===== src/rtl/ifc_initiator.sv =====
// Command-queue initiator: buffers read/write commands and issues them in order to a target.
// Optional stall timeout enabled by defining IFC_INIT_TIMEOUT_EN.
module ifc_initiator #(
    parameter int CMD_DEPTH      = 4,
    parameter int TIMEOUT_CYCLES = 255
) (
    input  logic       CLK,
    input  logic       RST_N,
    input  logic       cmd_valid,
    output logic       cmd_ready,
    input  logic       cmd_write,
    input  logic [2:0] cmd_addr,
    input  logic       cmd_data,
    output logic       rsp_valid,
    input  logic       rsp_ready,
    output logic [2:0] rsp_addr,
    output logic       rsp_data,
    output logic [2:0] write_address,
    output logic       write_data,
    output logic       write_en,
    input  logic       write_rdy,
    output logic [2:0] read_address,
    output logic       read_en,
    input  logic       read_rdy,
    input  logic       read_data,
    output logic       busy,
    output logic       timeout_err
);
    // state | meaning
    // IDLE  | queue empty, target outputs parked at 0
    // ISSUE | head entry present and presented to the target
    localparam int AW = $clog2(CMD_DEPTH);

    typedef enum logic {IDLE, ISSUE} state_t;

    state_t          r_state, w_state_nxt;
    logic [4:0]      r_q_mem [CMD_DEPTH];
    logic [AW-1:0]   r_wr_ptr, r_rd_ptr;
    logic [AW:0]     r_count;
    logic            r_ready_en;
    logic            r_rsp_valid;
    logic [2:0]      r_rsp_addr;
    logic            r_rsp_data;

    logic [4:0]      w_head;
    logic            w_push, w_pop, w_fire, w_drop;
    logic            w_write_en, w_read_en;

    assign w_head    = r_q_mem[r_rd_ptr];
    assign cmd_ready = r_ready_en && (r_count != (AW+1)'(CMD_DEPTH));
    assign w_push    = cmd_valid && cmd_ready;
    assign w_fire    = w_write_en || w_read_en;
    assign w_pop     = w_fire || w_drop;
    assign busy      = (r_count != '0);

    always_comb begin
        w_state_nxt   = r_state;
        w_write_en    = 1'b0;
        w_read_en     = 1'b0;
        write_address = 3'd0;
        write_data    = 1'b0;
        read_address  = 3'd0;
        case (r_state)
            IDLE: begin
                if (r_count != '0 || w_push) w_state_nxt = ISSUE;
            end
            ISSUE: begin
                write_address = w_head[3:1];
                write_data    = w_head[0];
                read_address  = w_head[3:1];
                w_write_en    = w_head[4] && write_rdy;
                // A read needs somewhere to put its data before it may fire.
                w_read_en     = !w_head[4] && read_rdy && (!r_rsp_valid || rsp_ready);
                if (w_pop && !w_push && r_count == (AW+1)'(1)) w_state_nxt = IDLE;
            end
            default: w_state_nxt = IDLE;
        endcase
    end

    assign write_en = w_write_en;
    assign read_en  = w_read_en;

    always_ff @(posedge CLK or negedge RST_N) begin
        if (!RST_N) begin
            r_state    <= IDLE;
            r_wr_ptr   <= '0;
            r_rd_ptr   <= '0;
            r_count    <= '0;
            r_ready_en <= 1'b0;
        end else begin
            r_state    <= w_state_nxt;
            r_ready_en <= 1'b1;
            if (w_push) r_wr_ptr <= r_wr_ptr + AW'(1);
            if (w_pop)  r_rd_ptr <= r_rd_ptr + AW'(1);
            case ({w_push, w_pop})
                2'b10:   r_count <= r_count + (AW+1)'(1);
                2'b01:   r_count <= r_count - (AW+1)'(1);
                default: r_count <= r_count;
            endcase
        end
    end

    always_ff @(posedge CLK) begin
        if (w_push) r_q_mem[r_wr_ptr] <= {cmd_write, cmd_addr, cmd_data};
    end

    always_ff @(posedge CLK or negedge RST_N) begin
        if (!RST_N) begin
            r_rsp_valid <= 1'b0;
            r_rsp_addr  <= 3'd0;
            r_rsp_data  <= 1'b0;
        end else if (w_read_en) begin
            r_rsp_valid <= 1'b1;
            r_rsp_addr  <= w_head[3:1];
            r_rsp_data  <= read_data;
        end else if (r_rsp_valid && rsp_ready) begin
            r_rsp_valid <= 1'b0;
        end
    end

    assign rsp_valid = r_rsp_valid;
    assign rsp_addr  = r_rsp_addr;
    assign rsp_data  = r_rsp_data;

`ifdef IFC_INIT_TIMEOUT_EN
    logic [7:0] r_stall;
    logic       r_timeout_err;

    assign w_drop = (r_state == ISSUE) && !w_fire && (r_stall == 8'(TIMEOUT_CYCLES - 1));

    always_ff @(posedge CLK or negedge RST_N) begin
        if (!RST_N) begin
            r_stall       <= 8'd0;
            r_timeout_err <= 1'b0;
        end else begin
            if (r_state != ISSUE || w_fire || w_drop) r_stall <= 8'd0;
            else                                      r_stall <= r_stall + 8'd1;
            if (w_drop) r_timeout_err <= 1'b1;
        end
    end

    assign timeout_err = r_timeout_err;
`else
    assign w_drop      = 1'b0;
    assign timeout_err = 1'b0;
`endif

endmodule

===== config.mk =====
export PLATFORM = asap7
export DESIGN_NAME = ifc_initiator
export DESIGN_NICKNAME = d
export VERILOG_FILES = /design/src/rtl/ifc_initiator.sv
export SDC_FILE = /design/constraint.sdc
export NUM_CORES = 1
export LEC_CHECK = 0
export BUFFER_PORTS_ARGS = -buffer_cell BUFx2_ASAP7_75t_R
export CAP_MARGIN = 20
export CORE_MARGIN = 2
export CORE_UTILIZATION = 57
export CORNER = BC
export DETAILED_ROUTE_END_ITERATION = 8
export GPL_TIMING_DRIVEN = 0
export PLACE_DENSITY = 0.81
export SYNTH_ARGS = -nofsm -noshare
export SYNTH_HDL_FRONTEND = slang
export SYNTH_SLANG_ARGS = --single-unit

===== constraint.sdc =====
# times in ps, capacitances in fF
create_clock -name CLK -period 250 [get_ports CLK]
set_clock_uncertainty 10 [all_clocks]
set_input_delay 0 -clock CLK [delete_from_list [all_inputs] [get_ports CLK]]
set_output_delay 0 -clock CLK [all_outputs]
set_load 2 [all_outputs]

==> flow_summary.ini, run 1 <==
[worst_setup_path]
cp_slowest_stage_delay_ps = 54
path_cells = INVx2 -> OA211x2 -> OR2x2 -> OR3x2 -> INVx3 -> BUFx2
reg2regPathDepth = 8
worstPathMaxFanout = 6
rrSetupSlack_ps = 27
start_kind = flip-flop
crit_cells = 6
cp_top_family = flip-flops
end_kind = output port
timing.rr.start = r_count[1]
startpoint = r_rd_ptr[1]
worstSetupPathType = flip-flop to output port
cpMaxStageDelayCell = DFFASRHQNx1
critPathRequiredTime_ps = 240
arrival_ps = 222
crit_buf_inv = 3

[job]
maxCapViolCount = 0

[global_routing]
grtUsagem4_pct = 1.81
m3_usage_pct = 11.0
grt_pass1_wl_um = 763
grt_pass1_vias = 1746
grt_util_m2_pct = 10.6
grt_max_degree = 15
groute.usage.overall_pct = 5.20
grt.busiest_layer = M3
grt-ovfl-total = 0

[final_layout]
drive_gt1_share_pct = 43.5
nets = 282
fin_util_pct = 78.6
areaGrowthSynthToFinish_pct = 28.7
antenna_cells = 0
fill_cells = 214

[timing]
setup_viol = 0
tightest_slew_ps = 49.9
fmax_ghz = 4.30
rsz0062_at_grt = false
maxSlewViolCount = 0
hold_violations = 0
tns_ps = 0
relSlewSlack_pct = 84.4
finalCritPeriodShare_pct = 92.9
fin_crit_ps = 232

[logic_synthesis]
synthCells = 187
synth.avg_cell_area_um2 = 0.131
ys_ff_latch = 34
yosysWarnings = 1
syn_area_um2 = 24.6
ys_seq_area_share_pct = 45.3
synthDistinctLibCells = 28

[power]
p_per_area_nw_per_um2 = 42000
ir_drop_mv = 13.2
p_leak_nw = 17.2

[hold_path]
hold_class = input pin to async pin

[clock_network]
cts_tree = done
post_cts_resized = 0
clock-sinks = 34
worstSkewPairLatency_ps = 38
htreeDepth = 2
clk_path_buf_depth = 2
cts.clk_slew.worst_paths_ps = 24
cts_buffers = 5
clockRootBuffer = BUFx2

[routing]
viasPerCell = 5.76
drtIter0Drc = 10
totalWireLength_um = 470
wl_per_cell_um = 1.48
wl_m4_um = 40
wl_m2_um = 182
ant_nets = 0
vias = 1826
drc = 0
detailroute.wirelength.m3_um = 237
dr.pass1.iters = 4

[floorplan]
start_util_pct = 61.0
die-height_um = 10.6
num_rows = 23
die_w_um = 10.6
die_area_um2 = 112
core_um2 = 40.2
pin_count = 29

[place]
io_buffers = 27
place.gp.congestion = 0.531
dp_hpwl_um = 345

[outcome]
outcome = completed
## synthesized netlist by cell type, drive strengths merged
| cell type | instances | area [um2] |
|---|---|---|
| AND2 | 7 | 0.612 |
| AND3 | 7 | 0.612 |
| AND4 | 1 | 0.102 |
| AO21 | 25 | 2.19 |
| AOI21 | 4 | 0.467 |
| BUF | 12 | 0.962 |
| DFFASRHQN | 14 | 5.31 |
| DFFHQN | 20 | 5.83 |
| INV | 23 | 1.05 |
| NAND2 | 10 | 0.875 |
| NOR2 | 26 | 2.27 |
| NOR3 | 1 | 0.160 |
| OA21 | 10 | 1.02 |
| OA211 | 7 | 0.816 |
| OA221 | 1 | 0.233 |
| OAI21 | 1 | 0.117 |
| OR2 | 5 | 0.437 |
| OR3 | 2 | 0.190 |
| OR4 | 4 | 0.408 |
| TIEHI | 1 | 0.0437 |
| TIELO | 1 | 0.0437 |
| XNOR2 | 5 | 0.816 |
## repair_timing
item / CTS / global route
hold buffers: 33 / 0
hold endpoints to repair: 39 / 0
setup buffers: 0 / 2
endpoints found under the setup margin: 0 / 1
## worst register-to-register path, stage by stage (launching register included)
cell	delay, ps
DFFASRHQNx1	62
NAND2x1	22
OA211x2	23
BUFx3	18
AND3x1	19
BUFx2	26
NOR2x1	14
AO21x1	17
BUFx2	13
## per-stage QoR
step	instance area (um2)	hold slack, ps	setup slack, ps	std cells	total power, mW
after floorplan	25.2	-26.9	41.3	201	1.05
after global placement	28.5	-5.60	28.2	274	1.18
after detailed placement	28.5	-5.40	27.1	274	1.19
after CTS	31.4	0.121	4.08	315	1.32
after global routing	31.6	1.10	9.94	317	1.38
final	31.6	0.660	17.7	317	1.33
## flip-flops by register name, indices dropped and copies added (netlist names)
| register | cells |
|---|---|
| r_wr_ptr | 2 |
| rsp_addr | 3 |
| rsp_valid | 1 |
| r_q_mem | 20 |
| r_state | 1 |
| r_count | 3 |
| r_rd_ptr | 2 |
| rsp_data | 1 |
| r_ready_en | 1 |
## power breakdown
part | switching (mW) | internal (mW)
Clock | 0.0655 | 0.0380
Combinational | 0.340 | 0.414
Sequential | 0.0875 | 0.384
Total | 0.493 | 0.835
## layout make-up
type	count	area, um2	area share [%]
tap	46	1.34	4.24
clock buffer	7	0.510	1.61
multi-input combinational	116	11.3	35.8
buffer	12	0.962	3.04
inverter	23	1.05	3.32
tie	16	0.700	2.21
timing repair buffer	62	4.55	14.4
clock inverter	1	0.0437	0.138
sequential	34	11.1	35.2
## path summary, 6_finish.rpt
path	end
min in group CLK	r_rd_ptr[0]
max in group asynchronous	rsp_addr[1]
setup / recovery	read_en
hold / removal	rsp_valid
hold reg to reg	r_q_mem[0][2]
setup reg to reg	r_q_mem[1][4]
## routing by layer
metal,up-vias,part of all wire [%]
M7,-,0
M6,0,0
M5,0,2.1
M4,20,8.5
M3,77,50
M2,980,39
M1,749,-
## cells in the final DEF (no fill, tap or decap), types with 3 or more instances in the layout
cell type and count:
BUFx2 77, NOR2x1 26, AO21x1 25, INVx1 22, DFFHQNx1 20, TIEHIx1 15
DFFASRHQNx1 14, NAND2x1 10, OA21x2 10, OA211x2 7, AND3x1 7, AND2x2 7
OR2x2 5, AOI21x1 4, OR4x1 4, XNOR2x2 4, BUFx3 3
## kinds of logic after synthesis
family | after synthesis | share of synthesized area, %
buffers and inverters | 35 | 8.19
AO/OA/AOI/OAI | 48 | 19.7
AND/OR/NAND/NOR | 63 | 23.1
other | 2 | 0.356
flip-flops | 34 | 45.3
XOR/XNOR | 5 | 3.32
Power figures use the tool's default switching activity.
==> run 2, diff against run 1 <==
==> config.mk (replaced) <==
export PLATFORM = asap7
export DESIGN_NAME = ifc_initiator
export DESIGN_NICKNAME = d
export VERILOG_FILES = /design/src/rtl/ifc_initiator.sv
export SDC_FILE = /design/constraint.sdc
export NUM_CORES = 1
export LEC_CHECK = 0
export CAP_MARGIN = 20
export CORE_MARGIN = 2
export CORE_UTILIZATION = 60
export CORNER = BC
export DETAILED_ROUTE_END_ITERATION = 8
export DONT_BUFFER_PORTS = 1
export GPL_TIMING_DRIVEN = 0
export PLACE_DENSITY = 0.78
export SYNTH_ARGS = -nofsm -noshare
export SYNTH_HDL_FRONTEND = slang
export SYNTH_SLANG_ARGS = --single-unit
==> flow_summary.ini, run 2 (synthesis gave the netlist of run 1 again) <==
[hold_path]
hold_class = input pin to flip-flop

[power]
p_per_area_nw_per_um2 = 42400
ir_drop_mv = 13.7
pwr-share-seq_pct = 36.0
swShare_pct = 37.1
p_switching_mw = 0.490
p_total_mw = 1.32
internal_power_mw = 0.830
p_leak_nw = 17.0
comb_power_share_pct = 53.9
clkPwrFrac_pct = 10.1

[final_layout]
fill_cells = 193
final_area_um2 = 31.1
drive_gt1_share_pct = 41.6
antenna_cells = 0
nets = 273
largest_register = r_q_mem
mostFrequentLayoutCells = BUFx2, NOR2x1, AO21x1
layout.cells.most_common = BUFx2
largest_reg_flops = 20
fin_cells = 308
fin_util_pct = 79.4
areaGrowthSynthToFinish_pct = 26.8

[timing]
fmax_ghz = 4.16
relSlewSlack_pct = 83.6
tns_ps = 0
hold_violations = 0
fin_crit_ps = 240
hold_ws_ps = 1.99
setup_viol = 0
tightest_slew_ps = 52.5
maxSlewViolCount = 0
layout_setup_ws_ps = 9.56
rsz0062_at_grt = false
finalCritPeriodShare_pct = 96.2

[routing]
ant_nets = 0
wl_m2_um = 170
viasPerCell = 5.78
totalWireLength_um = 485
drc = 0
routed.top_layer = M5
drtIter0Drc = 17
wl_m4_um = 58
dr.pass1.iters = 4
wl_per_cell_um = 1.57
vias = 1779
detailroute.wirelength.m3_um = 244

[global_routing]
grt_pass1_wl_um = 808
grt-ovfl-total = 0
grt_max_degree = 15
grt_pass1_vias = 1717
groute.usage.overall_pct = 5.79

[job]
maxCapViolCount = 0

[floorplan]
die_w_um = 10.4
die_area_um2 = 108
core_um2 = 39.2
die-height_um = 10.4
start_util_pct = 62.6
num_rows = 23
pin_count = 29

[worst_setup_path]
worstPathMaxFanout = 8
start_kind = flip-flop
arrival_ps = 258
end_kind = flip-flop
rrSetupSlack_ps = 10
critPathRequiredTime_ps = 267
worstSetupPathType = flip-flop to flip-flop

[place]
place.gp.congestion = 0.523
dp_hpwl_um = 330
place_inst = 247
io_buffers = 0
post_dp_cell_area_um2 = 26.5
dp_slack_ps = 26.3

[clock_network]
htreeDepth = 2
cts.clk_slew.worst_paths_ps = 24
cts_tree = done
clockRootBuffer = BUFx2
clock-sinks = 34
worstSkewPairLatency_ps = 38
cts_buffers = 5
cts_setup_buffers = 0
clk_path_buf_depth = 2

[outcome]
outcome = completed
==> run 2: final cells by class <==
type                       instances  area [um2]  area share, %
clock inverter                     1      0.0437          0.140
buffer                            12       0.962           3.09
inverter                          23        1.05           3.37
tap                               46        1.34           4.31
timing repair buffer              53        3.86           12.4
tie                               16       0.700           2.25
clock buffer                       7       0.714           2.29
multi-input combinational        116        11.3           36.4
sequential                        34        11.1           35.8
==> run 2: worst paths after layout <==
check,start,to,cells after the start
min in group asynchronous,RST_N,rsp_valid,6
hold / removal,cmd_addr[0],r_q_mem[3][1],5
setup / recovery,r_count[1],r_count[1],9
max in group asynchronous,RST_N,r_count[2],6
setup reg to reg,r_count[1],r_count[1],9
hold reg to reg,r_q_mem[3][2],r_q_mem[3][2],2
==> run 2: critical path, stage by stage (launching register included) <==
cell and delay, ps:
DFFASRHQNx1 62, NAND2x1 21, OA211x2 23, BUFx3 18, NOR2x1 12, OA211x2 29, AO21x1 16, BUFx2 15
XNOR2x1 8, BUFx2 16
==> run 2: power by group through the flow <==
stage	clock network, mW	logic [mW]	registers (mW)
after floorplan	0	0.582	0.472
after global placement	0	0.623	0.480
after detailed placement	0	0.630	0.482
after CTS	0.133	0.713	0.475
after global routing	0.140	0.746	0.482
final	0.133	0.712	0.475
==> run 2: timing repair <==
action                                 in CTS  in global routing
endpoints found under the hold margin      47                  0
gates resized for setup                     0                  0
hold buffers                               53                  0
==> run 2: per-layer routing <==
metal  vias to the layer above  GRT usage, %
M7                           -             0
M2                         929          11.9
M5                           0          1.40
M6                           0             0
M3                         102          11.8
M4                          18          3.01
M1                         730             -
==> run 3, diff against run 2 <==
--- a/config.mk
+++ b/config.mk
@@ -12,7 +12,10 @@
 export DETAILED_ROUTE_END_ITERATION = 8
 export DONT_BUFFER_PORTS = 1
 export GPL_TIMING_DRIVEN = 0
+export HOLD_SLACK_MARGIN = 6.0
 export PLACE_DENSITY = 0.78
+export SETUP_SLACK_MARGIN = 15.0
 export SYNTH_ARGS = -nofsm -noshare
 export SYNTH_HDL_FRONTEND = slang
 export SYNTH_SLANG_ARGS = --single-unit
+export TNS_END_PERCENT = 20
==> flow_summary.ini, run 3 (synthesis gave the netlist of run 1 again) <==
[timing]
tns_ps = 0
setup_viol = 0
fmax_ghz = 4.43
fin_crit_ps = 226
relSlewSlack_pct = 85.3
finalCritPeriodShare_pct = 90.3
maxSlewViolCount = 0
hold_violations = 0
rsz0062_at_grt = false
tightest_slew_ps = 47.0

[power]
p_leak_nw = 17.2
p_per_area_nw_per_um2 = 41300
ir_drop_mv = 13.0
p_total_mw = 1.30

[place]
dp_hpwl_um = 330
place.gp.congestion = 0.523
io_buffers = 0

[floorplan]
start_util_pct = 62.6
pin_count = 29
die_area_um2 = 108
core_um2 = 39.2
die_w_um = 10.4
num_rows = 23
die-height_um = 10.4

[final_layout]
layout.cells.most_common = BUFx2
fill_cells = 179
mostFrequentLayoutCells = BUFx2, NOR2x1, AO21x1
largest_register = r_q_mem
antenna_cells = 0
drive_gt1_share_pct = 42.5
areaGrowthSynthToFinish_pct = 28.1
largest_reg_flops = 20
nets = 277

[routing]
wl_m4_um = 47
dr.pass1.iters = 4
detailroute.wirelength.m3_um = 243
vias = 1809
totalWireLength_um = 473
wl_m2_um = 172
ant_nets = 0
drtIter0Drc = 25
wl_per_cell_um = 1.52
drc = 0
viasPerCell = 5.80

[clock_network]
cts_tree = done
cts.clk_slew.worst_paths_ps = 23
cts_buffers = 5
worstSkewPairLatency_ps = 38
clockRootBuffer = BUFx2
clock-sinks = 34
post_cts_resized = 0
clk_path_buf_depth = 2
htreeDepth = 2

[global_routing]
grt_max_degree = 15
grt-ovfl-total = 0
grt_pass1_vias = 1738
grt_pass1_wl_um = 788
groute.usage.overall_pct = 5.61

[worst_setup_path]
r2r_end = r_q_mem[2][2]
critPathRequiredTime_ps = 240
worstPathMaxFanout = 10
arrival_ps = 216
end_kind = output port
start_kind = flip-flop
timing.rr.start = r_count[1]
rrSetupSlack_ps = 25
reg2regPathDepth = 8
worstSetupPathType = flip-flop to output port

[hold_path]
hold_class = input pin to flip-flop
hold_path_depth = 6
worstHoldEndpoint = rsp_valid
worstHoldStart = read_rdy

[outcome]
outcome = completed

[job]
maxCapViolCount = 0
run 3: changes by cell type in the layout (fill, tap and decap cells not counted):
cell   previous run  this run
BUFx3             1         3
BUFx2            68        70
run 3: final cells by class:
cell class	count	area, um2	share of cell area [%]
Timing Repair Buffer	57	4.18	13.3
Tap cell	46	1.34	4.26
Multi-Input combinational cell	116	11.3	36.0
Inverter	23	1.05	3.34
Clock buffer	7	0.714	2.27
Buffer	12	0.962	3.06
Clock inverter	1	0.0437	0.139
Sequential cell	34	11.1	35.4
Tie cell	16	0.700	2.22
run 3: timing repair:
item / 4_1_cts / 5_1_grt
setup buffers: 0 / 2
hold buffers: 55 / 0
endpoints found under the hold margin: 48 / 0
endpoints found under the setup margin: 0 / 2
run 3: report_power, final:
group	internal [mW]	total (mW)	switching [mW]
combinational	0.368	0.695	0.327
clock	0.0643	0.133	0.0683
sequential	0.383	0.471	0.0871
total	0.816	1.30	0.483
run 3: worst max-delay path by stage:
stage,from,endpoint,cells after the start
after floorplan,r_rd_ptr[1],r_count[2],6
after global placement,r_rd_ptr[1],r_count[2],6
after detailed placement,r_rd_ptr[1],r_count[2],6
after CTS,r_rd_ptr[1],r_count[1],7
after global routing,r_rd_ptr[0],write_address[0],7
final,r_rd_ptr[0],write_address[0],7
run 3: layer usage:
layer  vias to the layer above  share of wire (%)  track usage, %
M7                           -                  0               0
M6                           0                  0               0
M5                           0                2.1            1.40
M4                          18                9.9            2.93
M3                          99                 51            11.5
M2                         953                 36            11.4
M1                         739                  -               -
run 3: stage by stage:
stage	area, um2	setup WS, ps	cells	hold WS [ps]	utilization (%)
after CTS	31.3	18.8	310	8.14	79.7
after global placement	26.5	27.2	247	-26.4	67.6
after global routing	31.5	15.2	312	10.2	80.2
after floorplan	25.2	41.3	201	-26.9	-
final	31.5	24.3	312	10.6	80.2
after detailed placement	26.5	26.3	247	-26.3	67.6
run 3: critical path, cell delays in order (launching register included):
cell and delay, ps:
DFFASRHQNx1 45, BUFx6f 18, BUFx2 24, AND2x2 19, AO21x1 15, OA21x2 19
NOR2x1 14, BUFx2 19
